===== src/rtl/gpu_mat_seq.sv =====
// Command sequencer and port arbiter for the GPU matrix register file.
// Expands matrix commands into read/multiply/write column steps and shares the rf ports with the host.
module gpu_mat_seq #(
    parameter int unsigned MAT_COUNT = 4,
    localparam int unsigned MI = $clog2(MAT_COUNT)
) (
    input  logic          clk,
    input  logic          rst_n,
    input  logic [MI-1:0] dat_mat_idx,
    input  logic [1:0]    dat_vector_type,
    input  logic [1:0]    dat_vector_idx,
    input  logic [63:0]   dat_in,
    output logic [63:0]   dat_out,
    input  logic          cyc,
    input  logic          we,
    output logic          ack,
    input  logic [15:0]   cmd,
    input  logic          cmd_valid,
    output logic          cmd_ready,
    output logic          busy,
    output logic          cmd_err,
    output logic [MI-1:0] rf_rd_mat_idx,
    output logic [1:0]    rf_rd_vector_type,
    output logic [1:0]    rf_rd_vector_idx,
    input  logic [63:0]   rf_rd_vals,
    output logic          rf_we,
    output logic [MI-1:0] rf_wr_mat_idx,
    output logic [1:0]    rf_wr_vector_type,
    output logic [1:0]    rf_wr_vector_idx,
    output logic [63:0]   rf_wr_vals,
    output logic [MI-1:0] mul_mat_idx,
    output logic [63:0]   mul_in,
    input  logic [63:0]   mul_out
);

    localparam logic [2:0] S_IDLE = 3'd0;
    localparam logic [2:0] S_HOST = 3'd1;
    localparam logic [2:0] S_HACK = 3'd2;
    localparam logic [2:0] S_RD   = 3'd3;
    localparam logic [2:0] S_WR   = 3'd4;
    localparam logic [2:0] S_FILL = 3'd5;

    logic [2:0]    state;
    logic [2:0]    phase;
    logic [1:0]    col;
    logic [MI-1:0] d_q, a_q, b_q;
    logic [1:0]    j_q, k_q;
    logic          is_vec, is_ident;
    logic [63:0]   result;

    logic [3:0] op;
    logic [1:0] fd, fa, fb;
    logic       cmd_illegal;
    logic       cmd_unused;

    assign op = cmd[15:12];
    assign fd = cmd[11:10];
    assign fa = cmd[9:8];
    assign fb = cmd[7:6];
    assign cmd_unused = ^cmd[1:0];

    function automatic logic mat_ok(input logic [1:0] m);
        return 32'(m) < MAT_COUNT;
    endfunction

    always_comb begin
        cmd_illegal = 1'b0;
        case (op)
            4'd0:       cmd_illegal = 1'b0;
            4'd1, 4'd2: cmd_illegal = !mat_ok(fd) || !mat_ok(fa) || !mat_ok(fb) || (fd == fa);
            4'd3, 4'd4: cmd_illegal = !mat_ok(fd);
            default:    cmd_illegal = 1'b1;
        endcase
    end

    // The host access is performed in the IDLE cycle it is seen, so that cycle acts as HOST.
    assign phase     = (state == S_IDLE && cyc) ? S_HOST : state;
    assign cmd_ready = (state == S_IDLE) && !cyc;
    assign busy      = (state == S_RD) || (state == S_WR) || (state == S_FILL);
    assign ack       = (state == S_HACK);
    assign mul_in    = rf_rd_vals;

    always_ff @(posedge clk or negedge rst_n) begin
        if (!rst_n) begin
            state    <= S_IDLE;
            col      <= '0;
            d_q      <= '0;
            a_q      <= '0;
            b_q      <= '0;
            j_q      <= '0;
            k_q      <= '0;
            is_vec   <= 1'b0;
            is_ident <= 1'b0;
            result   <= '0;
            dat_out  <= '0;
            cmd_err  <= 1'b0;
        end else begin
            cmd_err <= 1'b0;
            case (phase)
                S_HOST: begin
                    state <= S_HACK;
                    if (!we) dat_out <= rf_rd_vals;
                end
                S_HACK: state <= S_IDLE;
                S_IDLE: begin
                    if (cmd_valid) begin
                        if (cmd_illegal) begin
                            cmd_err <= 1'b1;
                        end else begin
                            d_q      <= fd[MI-1:0];
                            a_q      <= fa[MI-1:0];
                            b_q      <= fb[MI-1:0];
                            j_q      <= cmd[5:4];
                            k_q      <= cmd[3:2];
                            col      <= '0;
                            is_vec   <= (op == 4'd2);
                            is_ident <= (op == 4'd4);
                            case (op)
                                4'd1, 4'd2: state <= S_RD;
                                4'd3, 4'd4: state <= S_FILL;
                                default:    state <= S_IDLE;
                            endcase
                        end
                    end
                end
                S_RD: begin
                    result <= mul_out;
                    state  <= S_WR;
                end
                S_WR: begin
                    if (is_vec || col == 2'd3) begin
                        state <= S_IDLE;
                    end else begin
                        col   <= col + 2'd1;
                        state <= S_RD;
                    end
                end
                S_FILL: begin
                    if (col == 2'd3) state <= S_IDLE;
                    else col <= col + 2'd1;
                end
                default: state <= S_IDLE;
            endcase
        end
    end

    always_comb begin
        rf_rd_mat_idx     = '0;
        rf_rd_vector_type = '0;
        rf_rd_vector_idx  = '0;
        rf_we             = 1'b0;
        rf_wr_mat_idx     = '0;
        rf_wr_vector_type = '0;
        rf_wr_vector_idx  = '0;
        rf_wr_vals        = '0;
        mul_mat_idx       = '0;
        case (phase)
            S_HOST: begin
                if (we) begin
                    rf_we             = 1'b1;
                    rf_wr_mat_idx     = dat_mat_idx;
                    rf_wr_vector_type = dat_vector_type;
                    rf_wr_vector_idx  = dat_vector_idx;
                    rf_wr_vals        = dat_in;
                end else begin
                    rf_rd_mat_idx     = dat_mat_idx;
                    rf_rd_vector_type = dat_vector_type;
                    rf_rd_vector_idx  = dat_vector_idx;
                end
            end
            S_RD: begin
                rf_rd_mat_idx    = b_q;
                rf_rd_vector_idx = is_vec ? j_q : col;
                mul_mat_idx      = a_q;
            end
            S_WR: begin
                rf_we            = 1'b1;
                rf_wr_mat_idx    = d_q;
                rf_wr_vector_idx = is_vec ? k_q : col;
                rf_wr_vals       = result;
            end
            S_FILL: begin
                rf_we            = 1'b1;
                rf_wr_mat_idx    = d_q;
                rf_wr_vector_idx = col;
                rf_wr_vals       = is_ident ? (64'h1000 << {col, 4'b0}) : '0;
            end
            default: ;
        endcase
    end

endmodule


===== config.mk =====
export PLATFORM = asap7
export DESIGN_NAME = gpu_mat_seq
export DESIGN_NICKNAME = d
export VERILOG_FILES = /design/src/rtl/gpu_mat_seq.sv
export SDC_FILE = /design/constraint.sdc
export NUM_CORES = 1
export LEC_CHECK = 0
export ABC_AREA = 0
export BUFFER_PORTS_ARGS = -buffer_cell BUFx2_ASAP7_75t_R
export CORE_MARGIN = 2
export CORE_UTILIZATION = 44
export CORNER = BC
export CTS_CLUSTER_DIAMETER = 8
export CTS_CLUSTER_SIZE = 10
export DETAILED_ROUTE_END_ITERATION = 12
export PLACE_DENSITY = 0.9
export SYNTH_ARGS = -nofsm -noshare
export SYNTH_HDL_FRONTEND = slang
export SYNTH_SLANG_ARGS = --single-unit

===== constraint.sdc =====
# times in ps, capacitances in fF
create_clock -name clk -period 160 [get_ports clk]
set_clock_uncertainty 5 [all_clocks]
set_input_delay 8 -clock clk [delete_from_list [all_inputs] [get_ports clk]]
set_output_delay 8 -clock clk [all_outputs]
set_load 10 [all_outputs]

# Word level (Yosys, flattened, before mapping)
# Cells that the tools add are included.
# word_totals
wordCells	89
output_inout_bits	211
input_bits	219
register_bits	146
# op_classes
n_shift	1
bitwise	2
eq_ne	19
addsub	1
muxes	36
n_reduce_logical	18
# op_table
cell	n
$pmux 64 s3	1
$mux 64	2
$shl 13x6->64 const A	1
$mux 2	16
$pmux 3 s5	1
$eq 3x3->1 const B	4
$mux 3	4
$pmux 2 s2	3
$pmux 2 s3	2
$ne 2x2->1 const B	5
$eq 3x2->1 const B	3
$eq 4x2->1 const B	2
$logic_not 3->1	2
$pmux 3 s2	1
$reduce_and 3->1	2
$reduce_or 2->1	3
$reduce_and 5->1	1
$eq 4x1->1 const B	1
$eq 4x3->1 const B	1
$logic_not 4->1	1
$mux 1	4
$pmux 1 s2	2
$eq 3x1->1 const B	1
$logic_or 1x1->1	3
9 further kinds	11

# Longest topological paths before layout
# Gate-level depths: netlist (run 1).
# depth
word_depth	6
depth_mapped	7
depth_no_buf	5

# Least setup slack after synthesis (run 1)
# Ideal clock, no wire load.
# synth_timing
path_type	register -> output
start	reg state[1]
end	out rf_wr_mat_idx[0]
t_arrival_ps	179.5
stages_incl_launch_ff	6
path_buffers	2
path_slack_ps	-32.5
path_cell_list	DFFASRHQNx1 > NAND2x1 > AOI21x1 > BUFx2 > BUFx2 > AO32x1
# synth_between
elab_chain_len	6
word_cells_on_any_way	8
# synth_lines
item	line_no	text
from (decl)	43	logic [2:0] state;
from (signal assigned)	85	state <= S_IDLE;
from (signal assigned)	101	state <= S_HACK;
from (signal assigned)	104	S_HACK: state <= S_IDLE;
$logic_not 3->1	77	assign phase = (state == S_IDLE && cyc) ? S_HOST : state;
$logic_and 1x1->1	77	
$mux 3 (*)	77	
$eq 3x3->1	157	case (phase)
$reduce_or 2->1 (no source line)	-	
$pmux 2 s2 (*)	157	
to (decl)	27	output logic [MI-1:0] rf_wr_mat_idx,
# Every way passes the cells marked *; elsewhere a longest branch is shown, timed or not.

# Final worst setup path (run 1)
# layout_timing
start	reg state[2]
end	out rf_wr_vals[44]
# layout_between
elab_chain_len	5
word_cells_on_any_way	7
# layout_lines
item	line_no	text
$logic_not 3->1	77	
$logic_and 1x1->1	77	
$mux 3 (*)	77	
$eq 3x3->1 / $eq 3x1->1 (equally long branches)	157	
$pmux 64 s3 (*)	157	
to (decl)	30	output logic [63:0] rf_wr_vals,
# Marks and branches as above.

==> results of run 1 <==
-- placed cells by master (no fill, tap or decap), drive strengths merged --
| cell type | n |
|---|---|
| OR5 | 1 |
| TIEHI | 146 |
| AO32 | 68 |
| XNOR2 | 1 |
| NOR2 | 6 |
| XOR2 | 2 |
| AO222 | 4 |
| AOI211 | 1 |
| OA211 | 3 |
| AND4 | 13 |
| NAND2 | 4 |
| AND5 | 1 |
| NOR3 | 2 |
| AND2 | 68 |
| INV | 162 |
| AOI21 | 3 |
| DFFASRHQN | 146 |
| OA21 | 3 |
| CKINVDC | 1 |
| AO211 | 1 |
| AO221 | 1 |
| OR4 | 2 |
| OR2 | 2 |
| AO21 | 149 |
| OR3 | 2 |
| NAND3 | 2 |
| BUF | 1106 |
| AND3 | 75 |
-- state kept, by name, indices dropped and copies added (netlist names) --
register,cells
a_q,2
b_q,2
cmd_err,1
col,2
d_q,2
dat_out,64
is_ident,1
is_vec,1
j_q,2
k_q,2
result,64
state,3
-- power groups by stage --
stage,logic [mW],registers (mW),clock network [mW]
finish,6.33,2.56,1.31
CTS,5.26,2.48,1.28
global route,6.39,2.57,1.33
floorplan,3.75,2.49,0
detailed placement,4.67,2.51,0
global placement,4.63,2.50,0
-- what timing repair did --
item | CTS | global route
hold buffers | 304 | 232
gates resized for setup | 221 | 238
endpoints found under the setup margin | 227 | 268
pin swaps | 67 | 46
setup buffers | 9 | 26
cloned | 11 | 24
hold endpoints to repair | 292 | 137
-- worst min-delay path: stages --
cell,delay [ps]
BUFx2_ASAP7_75t_R,11
BUFx2_ASAP7_75t_R,13
BUFx2_ASAP7_75t_R,13
BUFx2_ASAP7_75t_R,13
AND3x1_ASAP7_75t_R,13
AO21x1_ASAP7_75t_R,14
-- worst paths after layout --
kind | startpoint | end | slack [ps] | cells past startpoint
worst max-delay path | state[2] | rf_wr_vals[44] | -102 | 6
worst min-delay path | rf_rd_vals[45] | dat_out[45] | 1 | 6
worst max register to register | state[2] | dat_out[33] | -76 | 9
worst min register to register | dat_out[16] | dat_out[16] | 43 | 2
max in group asynchronous | rst_n | result[22] | 82 | 7
min in group asynchronous | rst_n | dat_out[32] | 5 | 6
-- through the flow --
step | power [mW] | hold WS [ps] | utilization [%]
finish | 10.20 | 1.001 | 88.41
global route | 10.30 | -0.6079 | 88.41
CTS | 9.016 | -15.95 | 76.94
detailed placement | 7.180 | 12.17 | 62.52
global placement | 7.129 | 12.96 | 62.52
floorplan | 6.243 | -13.90 | -
-- cell families (layout without fill, tap and decap cells) --
group,after synthesis,after routing,share of synthesized area [%]
and+or+nand+nor,175,178,14.32
xor gates and xnor gates,3,3,0.4446
DFF,146,146,49.63
other,1,146,0.03923
AOI/OAI and AO/OA,233,233,20.97
buffers and inverters,281,1269,14.59
-- per-layer routing --
metal  vias up  GRT usage (%)  share of wire [%]
M6           4        0.01549              0.057
M3        2438          32.62                 48
M5          12          7.759                 12
M1        4851              -                  -
M4         673          5.889                 17
M7           -         0.1154               0.16
M2        7688          26.45                 22
-- area by class of cell --
cell class | instances | area (um2) | share of cell area (%)
Inverter | 152 | 6.823 | 3.115
Tie cell | 146 | 6.386 | 2.915
Tap cell | 116 | 3.383 | 1.544
Clock inverter | 11 | 1.166 | 0.5324
Multi-Input combinational cell | 414 | 46.20 | 21.09
Clock buffer | 20 | 3.747 | 1.710
Sequential cell | 146 | 55.35 | 25.26
Timing Repair Buffer | 1086 | 96.01 | 43.83
==> out/summary.txt, run 1 <==
====================================================================================
Status                                                                  complete, but fails checks
Violated checks                                                         setup timing
Placed instance count                                                           1459
Max cap viols                                                                      0
Fill cell instance count of the final layout                                     620
Die area                                                                   396.8 um2
Critical Path Source Type                                                       flop
Cell taking the most area after synthesis                               DFFASRHQNx1_ASAP7_75t_R
Share of the synthesized area in the top cell type                            49.63%
Delay-heaviest family, CP                                               compound AO/OA/AOI/OAI gates
Fmax                                                                        3819 MHz
Final Setup Violations                                                           239
Sw frac                                                                       45.84%
TritonCTS clock tree                                                            done
Die X                                                                       19.92 um
Cells traversed along the worst timing path                             NAND2x1 -> AOI21x1 -> BUFx10 -> AND2x4 -> AO222x2 -> BUFx6f
PwrDens                                                                 46560 nW/um2
DRC                                                                                0
Leading cell types by count after synthesis                             INVx1_ASAP7_75t_R, DFFASRHQNx1_ASAP7_75t_R, AO21x1_ASAP7_75t_R
Area Growth Syn to Fin                                                        96.46%
Effective utilization at floorplan                                            45.00%
M2 Wirelength                                                               1.529 mm
Combinational share of power                                                   62.0%
M3 Routed Length                                                            3.385 mm
Highest net fanout along the worst path                                            6
DRC marker count from the first detailed-route iteration                         526
Portion of the post-synthesis area used by sequential elements                49.63%
Worst slew margin relative to its limit                                       72.44%
Worst slack at placement                                                   -39.91 ps
Total CTS buffers                                                                 17
M4 WL post-DR                                                               1.180 mm
Cell with the largest stage delay on the worst path                     DFFASRHQNx1_ASAP7_75t_R
Proportion of layout cells with a drive suffix above 1                        65.82%
RSZ-0062 raised after global routing                                             yes
CTS Buffer Depth                                                                   2
Static power due to leakage                                                 135.7 nW
Number of rows in the core area                                                   58
Skew-Pair Late Insertion Delay                                                 62 ps
Gate count of the mapped netlist                                                 839
Number of diodes                                                                   0
Top FF cell, synth                                                      DFFASRHQNx1_ASAP7_75t_R
Synthesized cell area                                                      111.5 um2
Arrival time at the worst endpoint                                            249 ps
Clk slew on worst S/H paths                                                    17 ps
Worst slew pin tran                                                         88.19 ps
Number of global-route vias before repair                                      12284
Final Hold Vio Count                                                               0
Crit path buffers/inverters                                                        2
Clock Sink Count                                                                 146
Data required time at the worst endpoint                                      147 ps
Fraction of registers with async set/reset                                    100.0%
Largest cells by area after synthesis                                   DFFASRHQNx1_ASAP7_75t_R, AO21x1_ASAP7_75t_R, BUFx2_ASAP7_75t_R
Number of unique standard cell types used by synthesis                            33
Post-synthesis register bit count                                                146
Detailed-placement wirelength estimate                                      3.153 mm
Routed wire per std cell                                                    3.340 um
Final Cell Area                                                            219.1 um2
Detailed-route vias per instance                                               7.492
Total Wirelength                                                            6.984 mm
Area of the core                                                           247.8 um2
Most instantiated library cell after synthesis                          INVx1_ASAP7_75t_R
Net Sw Power                                                                4.676 mW
Class of the tightest hold or removal check                             primary input to flop
Internal power component                                                    5.524 mW
Mean instance size in the synthesized netlist                             0.1329 um2
Number of top-level pins                                                         430
WS Path Type                                                            flop to output pin
CTS H-tree lvls                                                                    4
Total placed instance area                                                 154.9 um2
Total number of vias                                                           15666
Worst IR Drop VDD                                                           28.92 mV
Root buffer selected by CTS                                             BUFx4_ASAP7_75t_R
Synth Warn #                                                                       1
Count of placed standard cells in the final layout, fillers left out            2091
GR Overflow Total                                                                  0
Type of destination of the critical path                                  output pin
First drt pass iteration count                                                     5
Flop pwr share                                                                 25.1%
Number of buffers added on ports                                                 427
Final Max Tran Viols                                                               0
Stage delay of the slowest cell on the critical path                           50 ps
Clock share of power                                                           12.8%
Final setup TNS                                                            -16513 ps
Combined global-route utilization of all metal layers                         14.92%
Final nets                                                                      2182
Crit share post-route                                                         163.7%
Tmin final                                                                  261.9 ps
DRT antenna net count                                                              0
Maximum number of pins on one net before global-route repair                      59
Weighted congestion at the end of routability-driven global placement         0.6203
Wire length of the first global-routing pass                                7.299 mm
Worst setup slack after layout                                             -101.9 ps
Height of the die                                                           19.92 um
====================================================================================
(Power assumes the default switching activity.)
==> run 2, diff against run 1 <==
- BUFFER_PORTS_ARGS: -buffer_cell BUFx2_ASAP7_75t_R -> default
- CORE_MARGIN: 2 -> 1
- CORE_UTILIZATION: 44 -> 57
- DONT_BUFFER_PORTS: default -> 1
- PLACE_DENSITY: 0.9 -> 0.89
==> out/summary.txt, run 2 (synthesized netlist as in run 1, its figures left out) <==
====================================================================================
Status                                                                  complete, but fails checks
Violated checks                                                         hold timing, setup timing
Clock Sink Count                                                                 146
GR Overflow Total                                                                  0
First drt pass iteration count                                                     6
Final Max Tran Viols                                                               0
M2 Wirelength                                                               1.153 mm
Area taken by multi-input logic gates                                      45.90 um2
Total CTS buffers                                                                 17
Static power due to leakage                                                 99.56 nW
RSZ-0062 raised after global routing                                             yes
Leading cell types in the layout, fill and taps excluded                BUFx2_ASAP7_75t_R, INVx1_ASAP7_75t_R, DFFASRHQNx1_ASAP7_75t_R, TIEHIx1_ASAP7_75t_R, AO21x1_ASAP7_75t_R
Highest net fanout along the worst path                                            5
Height of the die                                                           15.99 um
Number of top-level pins                                                         430
Weighted congestion at the end of routability-driven global placement         0.5806
TritonCTS clock tree                                                            done
Root buffer selected by CTS                                             BUFx4_ASAP7_75t_R
Detailed-route vias per instance                                               8.040
PwrDens                                                                 52040 nW/um2
Max cap viols                                                                      0
Arrival time at the worst endpoint                                            243 ps
Area Growth Syn to Fin                                                        59.19%
Die X                                                                       15.99 um
Skew-Pair Late Insertion Delay                                                 64 ps
Worst-case hold path end point                                               cmd_err
DRT antenna net count                                                              0
Worst slack at placement                                                   -37.89 ps
Die area                                                                   255.6 um2
Fill cell instance count of the final layout                                     432
Setup slack of the worst register-to-register path                            -73 ps
Critical R2R Capture                                                     dat_out[20]
Number of diodes                                                                   0
Worst R2R Path Depth                                                               8
Class of the tightest hold or removal check                             primary input to flop
Proportion of layout cells with a drive suffix above 1                        55.81%
Critical Path Source Type                                                       flop
Worst slew margin relative to its limit                                       2.937%
Leading cell type in the layout, fill and taps excluded                 BUFx2_ASAP7_75t_R
Area of the core                                                           191.8 um2
WS Path Type                                                            flop to output pin
Fmax                                                                        3905 MHz
Final design utilization                                                      92.53%
Number of rows in the core area                                                   51
Cell count of the worst hold path                                                  4
Number of buffers added on ports                                                   0
CTS Buffer Depth                                                                   2
Number of global-route vias before repair                                       9692
Final hold slack                                                           -24.59 ps
Final Setup Violations                                                           231
Worst setup slack after layout                                             -96.11 ps
Combined global-route utilization of all metal layers                         16.98%
M4 WL post-DR                                                               1.068 mm
Hold_sp                                                                          cyc
Worst slew pin tran                                                         310.6 ps
Final nets                                                                      1738
M3 Routed Length                                                            2.518 mm
Worst r2r src                                                               state[1]
Routed wire per std cell                                                    3.200 um
DRC                                                                                0
Area of all sequential standard cells                                      55.35 um2
Final Hold Vio Count                                                             110
Maximum number of pins on one net before global-route repair                     133
CTS H-tree lvls                                                                    4
Clk slew on worst S/H paths                                                    17 ps
Data required time at the worst endpoint                                      147 ps
Final Cell Area                                                            177.5 um2
Total Wirelength                                                            5.229 mm
DRC marker count from the first detailed-route iteration                         492
Effective utilization at floorplan                                            58.12%
Worst IR Drop VDD                                                           18.06 mV
Total placed instance area                                                 127.0 um2
Crit share post-route                                                         160.1%
Largest registers                                                       dat_out x64, result x64, state x3
Total number of vias                                                           13138
Wire length of the first global-routing pass                                5.456 mm
Detailed-placement wirelength estimate                                      2.129 mm
Type of destination of the critical path                                  output pin
Tmin final                                                                  256.1 ps
====================================================================================
-- run 2: stage by stage --
| stage | TNS, ps | total power [mW] | hold slack, ps | cells |
|---|---|---|---|---|
| 2_1_floorplan | -2614 | 6.243 | -13.90 | 984 |
| 3_3_place_gp | -4744 | 6.725 | -5.962 | 1065 |
| 3_5_place_dp | -5241 | 6.772 | -6.014 | 1065 |
| 4_1_cts | -11972 | 8.502 | -38.42 | 1341 |
| 5_1_grt | -15659 | 9.325 | -26.74 | 1634 |
| 6_report | -15382 | 9.237 | -24.59 | 1634 |
-- run 2: power breakdown --
part           leakage [nW]  switching (mW)  internal, mW
Combinational          78.3            3.33          1.92
Sequential             16.4           0.299          2.26
Clock                  4.86           0.668         0.763
Total                  99.6            4.29          4.94
-- run 2: what timing repair did --
item | in CTS | in global routing
setup buffers | 18 | 8
hold buffers | 225 | 273
gates cloned | 3 | 16
endpoints found under the setup margin | 227 | 233
endpoints found under the hold margin | 292 | 141
pin swaps | 80 | 50
-- run 2: worst max-delay path, cell delays in order (launching register included) --
cell	delay, ps
DFFASRHQNx1_ASAP7_75t_R	48
NAND2x1_ASAP7_75t_R	18
AOI21x1_ASAP7_75t_R	19
BUFx10_ASAP7_75t_R	24
AND2x4_ASAP7_75t_R	18
AO222x2_ASAP7_75t_R	47
-- run 2: how the worst max path moves through the flow --
stage	startpoint	to	slack, ps
floorplan	state[1]	rf_wr_vals[12]	-19
global placement	state[2]	rf_wr_vals[12]	-35
detailed placement	state[2]	rf_wr_vals[12]	-38
CTS	state[0]	rf_wr_vals[12]	-82
global route	state[2]	rf_wr_vals[60]	-100
finish	state[2]	rf_wr_vals[12]	-96
-- run 2: final cells by class --
class                   instances  area share, %
flip-flops and latches        146          31.18
repair buffers                643          30.41
multi-input cells             413          25.86
inverters                     152          3.819
tie cells                     146          3.598
clock buffers                  20          2.259
well taps                     102          1.676
clock inverters                12          1.199
-- run 2: layer usage --
layer,track usage (%),vias up,part of all wire (%)
M5,8.225,18,8.8
M2,31.68,6394,22
M3,35.78,2230,48
M6,0.3916,6,0.27
M7,0,-,0.21
M1,-,3963,-
M4,7.500,527,20
==> run 3, diff against run 2 <==
- HOLD_SLACK_MARGIN: default -> 15.0
==> out/summary.txt, run 3 (synthesized netlist as in run 1, its figures left out) <==
====================================================================================
Power after layout                                                          9.348 mW
Effective utilization at floorplan                                            58.12%
Critical Path Source                                                        state[0]
Number of global-route vias before repair                                       9638
Arrival time at the worst endpoint                                            242 ps
Final nets                                                                      1736
Worst r2r src                                                               state[0]
Final setup TNS                                                            -14466 ps
Count of placed standard cells in the final layout, fillers left out            1632
Detailed-route vias per instance                                               7.985
Worst IR Drop VDD                                                           16.07 mV
Height of the die                                                           15.99 um
Violated checks                                                         hold timing, setup timing
Clk slew on worst S/H paths                                                    16 ps
Crit share post-route                                                         159.4%
Die X                                                                       15.99 um
Root buffer selected by CTS                                             BUFx4_ASAP7_75t_R
Final hold slack                                                           -14.08 ps
Area Growth Syn to Fin                                                        59.27%
Routed wire per std cell                                                    3.232 um
Weighted congestion at the end of routability-driven global placement         0.5806
PwrDens                                                                 52630 nW/um2
Proportion of layout cells with a drive suffix above 1                        56.08%
Hold_sp                                                                  mul_out[14]
Skew-Pair Late Insertion Delay                                                 63 ps
Worst slew margin relative to its limit                                       21.52%
Combinational share of power                                                   57.3%
Worst slew pin tran                                                         251.1 ps
Final Max Tran Viols                                                               0
Combined global-route utilization of all metal layers                         17.26%
Clock Sink Count                                                                 146
Type of destination of the critical path                                  output pin
Total CTS buffers                                                                 17
Static power due to leakage                                                 99.84 nW
Leading cell types in the layout, fill and taps excluded                BUFx2_ASAP7_75t_R, DFFASRHQNx1_ASAP7_75t_R, TIEHIx1_ASAP7_75t_R, INVx1_ASAP7_75t_R, AO21x1_ASAP7_75t_R
Internal power component                                                    4.937 mW
Max cap viols                                                                      0
Leading cell type in the layout, fill and taps excluded                 BUFx2_ASAP7_75t_R
Worst setup slack after layout                                             -94.98 ps
Die area                                                                   255.6 um2
DRC marker count from the first detailed-route iteration                         483
CTS Buffer Depth                                                                   2
Total number of vias                                                           13032
Largest registers                                                       dat_out x64, result x64, state x3
Highest net fanout along the worst path                                           25
Clock share of power                                                           15.3%
Status                                                                  complete, but fails checks
RSZ-0062 raised after global routing                                             yes
WS Path Type                                                            flop to output pin
First drt pass iteration count                                                     4
Net Sw Power                                                                4.411 mW
Final Cell Area                                                            177.6 um2
Total placed instance area                                                 127.0 um2
Maximum number of pins on one net before global-route repair                     111
Number of diodes                                                                   0
Fmax                                                                        3922 MHz
Final Hold Vio Count                                                              69
Sw frac                                                                       47.18%
DRT antenna net count                                                              0
TritonCTS clock tree                                                            done
Area of the core                                                           191.8 um2
Placed instance count                                                           1065
CTS H-tree lvls                                                                    4
Number of top-level pins                                                         430
Number of rows in the core area                                                   51
Tmin final                                                                  255.0 ps
Critical Path Source Type                                                       flop
Flop pwr share                                                                 27.5%
Wire length of the first global-routing pass                                5.564 mm
Number of buffers added on ports                                                   0
DRC                                                                                0
GR Overflow Total                                                                  0
Final Setup Violations                                                           231
Data required time at the worst endpoint                                      147 ps
Detailed-placement wirelength estimate                                      2.129 mm
Class of the tightest hold or removal check                             primary input to flop
Total Wirelength                                                            5.275 mm
====================================================================================
## run 3: cell types whose count changed in the layout (fill, tap and decap cells not counted), moves of 2 or more
cell,change
INVx1_ASAP7_75t_R,-4
INVx3_ASAP7_75t_R,-2
BUFx3_ASAP7_75t_R,-10
BUFx12f_ASAP7_75t_R,-2
BUFx6f_ASAP7_75t_R,+5
INVx2_ASAP7_75t_R,+6
BUFx4f_ASAP7_75t_R,+5
## run 3: metal layers
| layer | GRT usage (%) | up-vias | wire length, um |
|---|---|---|---|
| M1 | - | 3959 | - |
| M2 | 32.90 | 6294 | 1128 |
| M3 | 35.71 | 2243 | 2510 |
| M4 | 7.289 | 524 | 1074 |
| M5 | 9.119 | 10 | 552 |
| M6 | 0 | 2 | 6 |
| M7 | 0 | - | 3 |
## run 3: worst paths after layout
kind,endpoint,slack (ps),depth (start not counted)
worst max-delay path,rf_wr_vals[31],-95,4
worst min-delay path,result[14],-14,5
worst max register to register,dat_out[25],-69,7
worst min register to register,is_ident,41,1
max in group asynchronous,dat_out[6],17,8
min in group asynchronous,dat_out[25],24,7
## run 3: critical path, stage by stage (launching register included)
cell	delay, ps
DFFASRHQNx1_ASAP7_75t_R	56
BUFx3_ASAP7_75t_R	22
AND3x4_ASAP7_75t_R	23
BUFx6f_ASAP7_75t_R	22
AO32x2_ASAP7_75t_R	45
## run 3: power by group through the flow
stage | sequential [mW] | clock [mW] | combinational, mW
after floorplan | 2.49 | 0 | 3.75
after global placement | 2.50 | 0 | 4.23
after detailed placement | 2.51 | 0 | 4.26
after CTS | 2.48 | 1.40 | 4.75
after global routing | 2.58 | 1.45 | 5.40
final | 2.57 | 1.43 | 5.35
## run 3: cell type report
class / count / area, um2
inverters: 152 / 6.809
clock buffers: 20 / 4.010
repair buffers: 642 / 54.08
fillers: 416 / 14.24
multi-input cells: 412 / 45.87
clock inverters: 12 / 2.129
flip-flops and latches: 146 / 55.35
well taps: 102 / 2.974
tie cells: 146 / 6.386
## run 3: stage by stage
| stage | util [%] | setup WS, ps |
|---|---|---|
| after floorplan | - | -19.24 |
| after global placement | 66.22 | -35.12 |
| after detailed placement | 66.22 | -37.89 |
| after CTS | 79.73 | -82.12 |
| after global routing | 92.57 | -94.76 |
| final | 92.57 | -94.98 |
## run 3: what timing repair did
item / CTS / global route
endpoints found under the hold margin: 356 / 144
setup buffers: 18 / 13
endpoints found under the setup margin: 227 / 239
hold buffers: 224 / 274
pin swaps: 80 / 51
cloned: 3 / 11
